File: config.mk
export PLATFORM = ihp-sg13g2
export DESIGN_NAME = pkt_dispatch_ctrl
export DESIGN_NICKNAME = d
export VERILOG_FILES = /design/src/rtl/pkt_dispatch_ctrl.sv
export SDC_FILE = /design/constraint.sdc
export NUM_CORES = 1
export LEC_CHECK = 0
export ABC_AREA = 1
export ABC_CLOCK_PERIOD_IN_PS = 1900
export BUFFER_PORTS_ARGS = -buffer_cell sg13g2_buf_2
export CAP_MARGIN = 20
export CORE_ASPECT_RATIO = 1.25
export CORE_MARGIN = 20
export CORE_UTILIZATION = 45
export CTS_CLUSTER_SIZE = 7
export DETAILED_ROUTE_END_ITERATION = 7
export GPL_ROUTABILITY_DRIVEN = 0
export PLACE_DENSITY = 0.69
export SLEW_MARGIN = 25
export SYNTH_ARGS = -nofsm -noshare
export SYNTH_HDL_FRONTEND = slang
export SYNTH_SLANG_ARGS = --single-unit
File: constraint.sdc
create_clock -name clk -period 1.9 [get_ports clk]
set_input_delay 0.095 -clock clk [delete_from_list [all_inputs] [get_ports clk]]
set_output_delay 0.095 -clock clk [all_outputs]
set_load 0.01 [all_outputs]
File: src/rtl/pkt_dispatch_ctrl.sv
// pkt_dispatch_ctrl: queues packet headers and dispatches each one through its
// processing units, tracking done handshakes with timeout recovery.
module pkt_dispatch_ctrl #(
    parameter int FIFO_DEPTH = 4,
    parameter int ID_WIDTH   = 16,
    parameter int TIMEOUT    = 255
) (
    input  logic                clk,
    input  logic                nrst,
    input  logic                newpkt,
    input  logic [2:0]          fPktType,
    input  logic [ID_WIDTH-1:0] destinationID,
    input  logic [ID_WIDTH-1:0] myNodeID,
    output logic                fifo_full,
    output logic                en_MNI,
    output logic                en_KCH,
    output logic                en_QTU,
    output logic                en_reward,
    input  logic                done_MNI,
    input  logic                done_KCH,
    input  logic                done_QTU,
    input  logic                done_reward,
    output logic                iAmDestination,
    output logic [2:0]          curPktType,
    output logic                busy,
    output logic                pkt_done,
    output logic                timeout_err,
    output logic [7:0]          drop_cnt
);
    localparam int AW = $clog2(FIFO_DEPTH);
    typedef enum logic [2:0] {S_IDLE, S_ISSUE1, S_WAIT1, S_ISSUE2, S_WAIT2, S_FIN} state_t;
    state_t r_state, w_next;
    logic [ID_WIDTH+2:0] r_mem [FIFO_DEPTH];
    logic [AW-1:0] r_wptr, r_rptr;
    logic [AW:0] r_cnt;
    logic [3:0] r_pend, w_pend_nx, w_done;
    logic [7:0] r_timer;
    logic [2:0] w_p1, w_head_type;
    logic w_push, w_pop, w_rew, w_wait;

    assign fifo_full   = r_cnt == (AW+1)'(FIFO_DEPTH);
    assign w_push      = newpkt && !fifo_full;
    assign w_pop       = r_state == S_IDLE && r_cnt != '0;
    assign w_head_type = r_mem[r_rptr][ID_WIDTH+:3];
    assign w_done      = {done_reward, done_QTU, done_KCH, done_MNI};
    assign w_pend_nx   = r_pend & ~w_done;
    assign w_wait      = r_state == S_WAIT1 || r_state == S_WAIT2;
    assign busy        = r_state != S_IDLE;
    // phase-1 unit mask as {QTU, KCH, MNI}
    assign w_p1 = (curPktType == 3'b000 || curPktType == 3'b100) ? 3'b001 :
                  curPktType == 3'b001 ? 3'b011 :
                  curPktType == 3'b010 ? 3'b010 :
                  curPktType == 3'b111 ? 3'b000 : 3'b100;
    assign w_rew = curPktType inside {3'b000, 3'b010, 3'b011, 3'b100} ||
                   (curPktType inside {3'b101, 3'b110} && iAmDestination);

    always_ff @(posedge clk) begin
        if (w_push) r_mem[r_wptr] <= {fPktType, destinationID};
    end

    always_ff @(posedge clk or negedge nrst) begin
        if (!nrst) begin
            r_state        <= S_IDLE;
            r_wptr         <= '0;
            r_rptr         <= '0;
            r_cnt          <= '0;
            r_pend         <= '0;
            r_timer        <= '0;
            curPktType     <= '0;
            iAmDestination <= 1'b0;
            drop_cnt       <= '0;
        end else begin
            r_state <= w_next;
            if (w_push) r_wptr <= r_wptr + 1'b1;
            if (w_pop) begin
                r_rptr         <= r_rptr + 1'b1;
                curPktType     <= w_head_type;
                iAmDestination <= r_mem[r_rptr][ID_WIDTH-1:0] == myNodeID;
            end
            r_cnt <= r_cnt + (AW+1)'(w_push) - (AW+1)'(w_pop);
            if (newpkt && fifo_full && drop_cnt != 8'hFF) drop_cnt <= drop_cnt + 1'b1;
            r_timer <= w_wait ? r_timer + 1'b1 : '0;
            r_pend  <= r_state == S_ISSUE1 ? {1'b0, w_p1} : r_state == S_ISSUE2 ? 4'b1000 : w_pend_nx;
        end
    end

    always_comb begin
        w_next      = r_state;
        en_MNI      = 1'b0;
        en_KCH      = 1'b0;
        en_QTU      = 1'b0;
        en_reward   = 1'b0;
        pkt_done    = 1'b0;
        timeout_err = 1'b0;
        case (r_state)
            S_IDLE:   if (w_pop) w_next = w_head_type == 3'b111 ? S_FIN : S_ISSUE1;
            S_ISSUE1: begin
                {en_QTU, en_KCH, en_MNI} = w_p1;
                w_next = S_WAIT1;
            end
            S_WAIT1, S_WAIT2: begin
                // a done landing in the timeout cycle wins over the abort
                if (w_pend_nx == '0) w_next = (r_state == S_WAIT1 && w_rew) ? S_ISSUE2 : S_FIN;
                else if (r_timer == 8'(TIMEOUT)) begin
                    timeout_err = 1'b1;
                    w_next      = S_FIN;
                end
            end
            S_ISSUE2: begin
                en_reward = 1'b1;
                w_next    = S_WAIT2;
            end
            S_FIN: begin
                pkt_done = 1'b1;
                w_next   = S_IDLE;
            end
            default:  w_next = S_IDLE;
        endcase
    end
endmodule

==> results_dict.tcl, run 1 <==
set metrics [dict create \
    outcome "finished with violations" \
    violations "max-fanout violations" \
    vias 4467 \
    end_kind "register" \
    layout.cells.non_filler 810 \
    p_sw_frac 0.2661 \
    globalRouteTotalUtil 0.06820 \
    power.density_nw_per_um2 772.9 \
    ys_seq_area_frac 0.5438 \
    cts-root-buf "buf_8" \
    taps 0 \
    worst_ep_arrival_time_ps 1720 \
    drive_gt1_frac 0.1370 \
    placedCellCount 791 \
    leakage_uw 0.6668 \
    wl_per_cell_microns 21.46 \
    ctsResizeCount 0 \
    antenna_cells 0 \
    syn_inst 636 \
    r2r-start "r_rptr[0]" \
    worst_setup_path_start_kind "register" \
    rsz0062_at_grt "no" \
    die_h_microns 205.9 \
    worst-path-max-fanout 8 \
    tritoncts "done" \
    drt_iter0_drc 199 \
    antenna_found_initial 0 \
    final-hold-violation-count 0 \
    synth_area_sq_um 9910 \
    p_seq_frac 0.530 \
    row_count 43 \
    final_antenna_net_count 0 \
    dp_hpwl_microns 13860 \
    die_x_microns 172.7 \
    nets 852 \
    cts.path.max_buffers 2 \
    synth-seq-cells 110 \
    min-delay-path-class "primary input to register" \
    rrSetupSlack_ps 350 \
    grt_start_max_net_pins 17 \
    final.setup.tns_ps 0 \
    pwr-share-comb 0.261 \
    pin_count 62 \
    p_sw_uw 2419 \
    holdBufCountCts 0 \
    grt_first_pass_wirelength_microns 27680 \
    htree_levels 4 \
    grt_pass1_vias 4517 \
    maxSlewViolCount 0 \
    grt-ovfl-total 0 \
    core_sq_um 21530 \
    tightest_slew_ps 475.0 \
    layout_min_cycle_time_ps 1545 \
    irDropWorstVdd_mv 10.61 \
    p_int_uw 6672 \
    setup_violations 0 \
    worst-setup-path-type "register to register" \
    slew_headroom 0.8105 \
    port-buffer-count 61 \
    ys.flop_type "dfrbpq_1" \
    yosysWarnings 1 \
    holdCritStartpoint "done_MNI" \
    wl_microns 17380 \
    finClkSkew_ps 6.125 \
    initial_core_util 0.4602 \
    pwr-share-clk 0.209 \
    avgSynthCellArea_sq_um 15.58 \
    drv_fanout 1 \
    drv_cap 0 \
    drc 0 \
    fin_crit_sh 0.8134 \
    clk_pin_slew_ps 30 \
    die_area_sq_um 35570 \
    clock_latency_ps 300 \
    cp.required_ps 2080 \
    viasPerCell 5.515 \
    fmax_ghz 0.6471 \
    syn_to_final_growth_pct 18.69 \
    drtPass1Iterations 4 \
    yosysUniqueCellTypes 32 \
    worstSetupStartpoint "r_rptr[0]" \
    clock_sinks 110 \
    postCtsSetupBuffers 0 \
    numCtsBuffers 17 \
]
## layout by cell type, fill, tap and decap left out, types with 2 or more instances in the layout
cell type | netlist | layout
nand2_1 | 194 | 194
dfrbpq_1 | 110 | 110
o21ai_1 | 86 | 86
tiehi | 1 | 76
buf_2 | 10 | 63
inv_1 | 47 | 49
buf_1 | 5 | 46
nand3_1 | 43 | 43
nor2_1 | 23 | 23
buf_16 | 0 | 16
xnor2_1 | 15 | 15
a21oi_1 | 15 | 15
nand2_2 | 12 | 12
nor2b_1 | 9 | 9
nor3_1 | 8 | 8
a21o_1 | 6 | 6
nand2b_1 | 5 | 5
nor2_2 | 5 | 5
xor2_1 | 5 | 5
inv_2 | 4 | 4
nor2b_2 | 4 | 4
a22oi_1 | 3 | 3
inv_4 | 2 | 2
nand3b_1 | 2 | 2
## routing by layer
metal   part of all wire  track usage  wire, microns  vias to the layer above
Metal5                 0            0              0                        -
Metal4             0.033            0            582                        0
Metal3              0.43       0.1034           7551                       86
Metal2              0.53       0.1767           9247                     1986
Metal1                 -            -              -                     2395
## power by group through the flow
stage	Clock [uW]	Sequential [uW]	Combinational (uW)
after global placement	0	4830	2300
final	1900	4820	2370
after CTS	1940	4830	2390
after global routing	2020	4900	2700
after floorplan	0	4740	1880
after detailed placement	0	4860	2370
## layout make-up
cell class / instances / area [sq um]
fill: 1241 / 9771
tie: 76 / 551.6
inverter: 53 / 306.6
timing repair buffer: 110 / 919.9
multi-input combinational: 442 / 3836
sequential: 110 / 5389
clock inverter: 2 / 10.89
clock buffer: 17 / 749.3
## per-stage QoR
stage / util / setup slack, ps / hold WS, ps / total power, uW / instance area (sq um)
4_1_cts: 0.5463 / 355.9 / 5.412 / 9166 / 11760
3_5_place_dp: 0.5110 / 424.8 / 274.7 / 7228 / 11000
5_1_grt: 0.5463 / 249.0 / 14.78 / 9619 / 11760
6_report: 0.5463 / 354.6 / 26.14 / 9091 / 11760
3_3_place_gp: 0.5110 / 488.9 / 267.4 / 7130 / 11000
2_1_floorplan: - / 869.7 / 192.0 / 6622 / 10450
## worst paths after layout
kind | cells after the start | to
setup / recovery | 12 | iAmDestination
hold reg to reg | 1 | r_timer[0]
setup reg to reg | 12 | iAmDestination
max in group asynchronous | 3 | r_pend[1]
min in group asynchronous | 1 | drop_cnt[7]
hold / removal | 3 | r_pend[0]
## cells in the mapped netlist, types with 8 or more instances
library cell / n / area, sq um
nand2_1: 194 / 1408
dfrbpq_1: 110 / 5389
o21ai_1: 86 / 780.2
inv_1: 47 / 255.8
nand3_1: 43 / 390.1
nor2_1: 23 / 166.9
a21oi_1: 15 / 136.1
xnor2_1: 15 / 217.7
buf_4: 12 / 174.2
nand2_2: 12 / 130.6
buf_2: 10 / 90.72
nor2b_1: 9 / 81.65
nor3_1: 8 / 72.58
## flip-flops by register name, indices dropped and copies added (netlist names)
| register | count |
|---|---|
| drop_cnt | 8 |
| r_timer | 8 |
| r_state | 3 |
| iAmDestination | 1 |
| r_pend | 4 |
| r_rptr | 2 |
| r_cnt | 3 |
| curPktType | 3 |
| r_wptr | 2 |
| r_mem | 76 |
## worst max-delay path: stages, from the launching register on
cell      delay, ps
dfrbpq_1        200
buf_1           170
buf_1           180
buf_1           190
nand2_1          80
nand3_1          50
nand2_1          90
xnor2_1         120
nor2_1           70
nand2_1          60
nor2_1           80
nand3_1          90
nand2_1          40
## cell families (layout without fill, tap and decap cells)
logic type,after synthesis,count (layout),synth area share
xor gates and xnor gates,20,20,0.02929
muxes,1,1,0.001831
other,1,76,0.0007323
AOI/OAI and AO/OA,111,111,0.1049
and+or+nand+nor,310,310,0.2510
DFF,110,110,0.5438
buffers and inverters,83,182,0.06847
No activity file was read; power rests on OpenSTA's default activity.
==> run 2, diff against run 1 <==
ABC_CLOCK_PERIOD_IN_PS = 1380   (was 1900)
PLACE_DENSITY = 0.72   (was 0.69)
clock period = 1.38 ns   (was 1.9 ns; I/O delays follow)
==> run 2 against run 1 <==
The flow still finishes with violations (max-fanout violations). Die area did not move. Clock power rose by 37%. Total power rose by 40%. Register-to-register slack got worse by 210 ps. Global-route usage rose by 0.11 points. Sequential cell count did not move. Highest routed layer unchanged.
==> results_dict.tcl, run 2 (same netlist as run 1, synthesis figures left out) <==
set metrics [dict create \
    outcome "finished with violations" \
    violations "max-fanout violations" \
    fmax_ghz 0.7822 \
    largest-register "r_mem" \
    row_count 43 \
    wl_per_cell_microns 21.14 \
    path_cells "nor2b_1 > nor4_1 > nor2_2 > nor2b_2 > buf_2" \
    viasPerCell 5.517 \
    p_seq_frac 0.519 \
    syn_to_final_growth_pct 22.56 \
    vias 4579 \
    pwr-share-comb 0.276 \
    drive_gt1_frac 0.1530 \
    cts-root-buf "buf_8" \
    reg_top3 "r_mem x76, drop_cnt x8, r_timer x8" \
    layout_commonest_cell "nand2_1" \
    htree_levels 4 \
    port-buffer-count 61 \
    numCtsBuffers 17 \
    final-hold-violation-count 0 \
    die_area_sq_um 35570 \
    dp_hpwl_microns 13680 \
    cp.required_ps 1310 \
    initial_core_util 0.4602 \
    slowest_stage "nor4_1" \
    p_sw_uw 3407 \
    clock_sinks 110 \
    tightest_slew_ps 421.8 \
    tritoncts "done" \
    fin_crit_sh 0.9265 \
    wl_microns 17550 \
    grt_pass1_vias 4579 \
    min-delay-path-class "primary input to register" \
    layout_min_cycle_time_ps 1279 \
    power.density_nw_per_um2 1051 \
    r2r-start "r_rptr[0]" \
    worst_setup_path_start_kind "register" \
    setup_violations 0 \
    worst_ep_arrival_time_ps 1210 \
    pwr-share-clk 0.205 \
    rsz0062_at_grt "no" \
    drtPass1Iterations 4 \
    pin_count 62 \
    end_kind "primary output" \
    final_antenna_net_count 0 \
    die_h_microns 205.9 \
    grt_first_pass_wirelength_microns 28250 \
    cts.path.max_buffers 2 \
    drt_iter0_drc 224 \
    fin_area_sq_um 12150 \
    irDropWorstVdd_mv 14.18 \
    final_core_utilization 0.5640 \
    worst-setup-path-type "register to primary output" \
    hold_depth 3 \
    die_x_microns 172.7 \
    antenna_found_initial 0 \
    postPlaceCellArea_sq_um 11120 \
    globalRouteTotalUtil 0.06930 \
    grt_start_max_net_pins 17 \
    largest_reg_flops 76 \
    clock_latency_ps 300 \
    layout_common_cells "nand2_1 (194), dfrbpq_1 (109), o21ai_1 (86)" \
    finClkSkew_ps 3.228 \
    rrSetupSlack_ps 140 \
    holdCritStartpoint "destinationID[15]" \
    slew_headroom 0.8318 \
    worst-path-max-fanout 3 \
    worstRegToRegCells 12 \
    core_sq_um 21530 \
    nets 872 \
    taps 0 \
    drv_cap 0 \
    p_int_uw 9353 \
    holdPathEnd "r_mem[2][15]" \
    drc 0 \
    p_sw_frac 0.2670 \
    cpPeakStageDelay_ps 380 \
    drv_fanout 1 \
    maxSlewViolCount 0 \
    antenna_cells 0 \
    grt-ovfl-total 0 \
    leakage_uw 0.6566 \
    r2r-end "iAmDestination" \
    final.setup.tns_ps 0 \
    clk_pin_slew_ps 30 \
]
-- run 2: cell count changes in the layout (fill, tap and decap cells not counted), moves of 5 or more --
cell           delta
buf_1             -7
buf_2             +7
buf_8             +5
dlygate4sd3_1    +14
-- run 2: worst max path at each step --
stage                      from              to  slack, ps  cells after the start
finish                r_pend[2]     timeout_err        100                      5
global route          r_rptr[0]  iAmDestination          3                     11
CTS                   r_rptr[0]  iAmDestination         50                     11
detailed placement    r_rptr[0]  iAmDestination         60                     11
global placement      r_rptr[0]  iAmDestination        140                     12
floorplan           drop_cnt[0]     drop_cnt[5]        350                      8
-- run 2: through the flow --
| step | hold WS, ps | total power (uW) | worst slack (ps) | std cells |
|---|---|---|---|---|
| CTS | 2.518 | 12790 | 46.24 | 823 |
| detailed placement | 270.6 | 10100 | 61.08 | 795 |
| global route | 6.853 | 13470 | 2.830 | 830 |
| floorplan | 166.0 | 9117 | 349.7 | 711 |
| finish | 13.06 | 12760 | 101.5 | 830 |
| global placement | 267.5 | 9935 | 144.7 | 794 |
-- run 2: timing repair --
action                                  CTS  global route
hold buffers                              9             5
setup buffers                             0             2
endpoints found under the hold margin    11             7
gates resized for setup                   0             8
endpoints found under the setup margin    0             4
-- run 2: layout make-up --
cell class,instances,area [sq um]
Fill cell,1189,9388
Timing Repair Buffer,130,1294
Inverter,53,306.6
Sequential cell,110,5391
Tie cell,76,551.6
Multi-Input combinational cell,442,3843
Clock buffer,17,749.3
Clock inverter,2,10.89
-- run 2: power by group through the flow --
stage                     Clock (uW)  Sequential (uW)  Combinational [uW]
after floorplan                    0             6530                2590
after global placement             0             6630                3300
after detailed placement           0             6660                3440
after CTS                       2670             6630                3490
after global routing            2780             6720                3970
final                           2610             6630                3520
-- run 2: worst max-delay path, delay by kind of cell (launching register included) --
family	cells	cell delay, ps
buffers and inverters	1	80
AND/OR/NAND/NOR	4	670
flip-flops	1	170
-- run 2: routing by layer --
metal	part of all wire	track usage	vias to the layer above	routed length, microns
Metal1	-	-	2429	-
Metal5	0	0	-	0
Metal2	0.55	0.1791	2057	9618
Metal3	0.43	0.1054	93	7525
Metal4	0.023	0	0	401
==> run 3, diff against run 2 <==
CORE_MARGIN = unset   (was 20)
==> run 3 against run 2 <==
The run still ends with max-fanout violations unresolved. Setup slack got worse by 49 ps. Clock skew rose by 2.0 ps. Global-route usage rose by 0.39 points. Critical path type unchanged. Critical endpoint unchanged. Highest routed layer unchanged.
==> results_dict.tcl, run 3 (same netlist as run 1, synthesis figures left out) <==
set metrics [dict create \
    outcome "finished with violations" \
    violations "max-fanout violations" \
    vias 4455 \
    wl_per_cell_microns 21.31 \
    dr_wl_metal3_microns 7518 \
    viasPerCell 5.393 \
    cts.path.max_buffers 2 \
    worst_setup_path_start_kind "register" \
    dp_hpwl_microns 13870 \
    worst-setup-path-type "register to primary output" \
    reg_top3 "r_mem x76, drop_cnt x8, r_timer x8" \
    globalRouteTotalUtil 0.07323 \
    drc 0 \
    taps 0 \
    fmax_ghz 0.7531 \
    drtPass1Iterations 4 \
    fin_area_sq_um 12010 \
    largest-register "r_mem" \
    drv_cap 0 \
    worst-path-max-fanout 5 \
    clk_pin_slew_ps 30 \
    finalWorstSetupSlack_ps 52.16 \
    port-buffer-count 61 \
    end_kind "primary output" \
    final_core_utilization 0.5598 \
    final.setup.tns_ps 0 \
    fin_crit_sh 0.9622 \
    tightest_slew_ps 387.3 \
    die_area_sq_um 33700 \
    grt-ovfl-total 0 \
    core_sq_um 21460 \
    die_h_microns 200.9 \
    worst_ep_arrival_time_ps 1260 \
    grt_start_max_net_pins 17 \
    htree_levels 4 \
    tritoncts "done" \
    drive_gt1_frac 0.1477 \
    path_cells "inv_2 > nor3_1 > inv_1 > o21ai_1 > inv_4 > nor2_2 > nor2b_1 > buf_2" \
    syn_to_final_growth_pct 21.20 \
    row_count 43 \
    layout_common_cells "nand2_1 (194), dfrbpq_1 (110), o21ai_1 (86)" \
    drt_iter0_drc 256 \
    maxSlewViolCount 0 \
    grt_pass1_vias 4570 \
    antenna_found_initial 0 \
    nets 868 \
    pin_count 62 \
    layout_min_cycle_time_ps 1328 \
    layout.cells.non_filler 826 \
    clock_latency_ps 300 \
    grt_first_pass_wirelength_microns 28400 \
    dr_wl_metal4_microns 242 \
    finClkSkew_ps 5.268 \
    largest_reg_flops 76 \
    irDropWorstVdd_mv 17.20 \
    drv_fanout 1 \
    min-delay-path-class "primary input to register" \
    placedCellCount 796 \
    final-hold-violation-count 0 \
    wl_metal2_microns 9840 \
    cp.required_ps 1310 \
    die_x_microns 167.7 \
    initial_core_util 0.4619 \
    dp_slack_ps 101.7 \
    leakage_uw 0.6610 \
    cts-root-buf "buf_8" \
    wl_microns 17600 \
    slew_headroom 0.8455 \
    final_antenna_net_count 0 \
    setup_violations 0 \
    clock_sinks 110 \
    postPlaceCellArea_sq_um 11080 \
    slowest_stage "dfrbpq_1" \
    power.density_nw_per_um2 1056 \
    numCtsBuffers 17 \
    layout_commonest_cell "nand2_1" \
    antenna_cells 0 \
    rsz0062_at_grt "yes" \
    cpPeakStageDelay_ps 240 \
]
==> run 3: changes by cell type in the layout (fill, tap and decap cells not counted), sizes merged <==
| cell | delta |
|---|---|
| dlygate4sd3 | -6 |
| buf | +2 |
==> run 3: layer usage <==
layer,GRT usage,share of wire,vias to the layer above
Metal1,-,-,2426
Metal2,0.1937,0.56,1984
Metal3,0.1099,0.43,45
Metal4,0,0.014,0
Metal5,0,0,-
==> run 3: timing repair <==
item,4_1_cts,5_1_grt
setup buffers,0,3
setup endpoints to repair,0,3
hold endpoints to repair,8,2
hold buffers,6,2
gates resized for setup,0,7
==> run 3: critical path, delay by kind of cell, from the launching register on <==
family,cells,cell delay [ps]
buffers and inverters,4,300
AOI/OAI and AO/OA,1,110
and+or+nand+nor,3,310
DFF,1,240
==> run 3: stage by stage <==
step	hold slack (ps)	total power, uW
6_report	14.56	12690
5_1_grt	2.110	13400
4_1_cts	0.1273	12720
3_5_place_dp	271.2	10050
3_3_place_gp	267.6	9880
2_1_floorplan	166.0	9117
==> run 3: layout make-up <==
type / instances / area, sq um
clock buffer: 17 / 749.3
clock inverter: 2 / 10.89
fill: 1182 / 9444
inverter: 53 / 306.6
multi-input combinational: 442 / 3839
sequential: 110 / 5389
tie: 76 / 551.6
timing repair buffer: 126 / 1165
==> run 3: worst paths after layout <==
path / startpoint / to / slack (ps) / cells past startpoint
setup / recovery: r_state[1] / timeout_err / 50 / 8
hold reg to reg: r_timer[0] / r_timer[0] / 280 / 1
hold / removal: fPktType[2] / r_mem[0][18] / 10 / 3
setup reg to reg: r_state[1] / iAmDestination / 140 / 11
max in group asynchronous: nrst / r_pend[2] / 590 / 4
min in group asynchronous: nrst / r_timer[6] / 380 / 2
==> run 3: power by group <==
| part | internal (uW) | switching, uW |
|---|---|---|
| Clock | 1740 | 876 |
| Sequential | 6140 | 508 |
| Combinational | 1400 | 2020 |
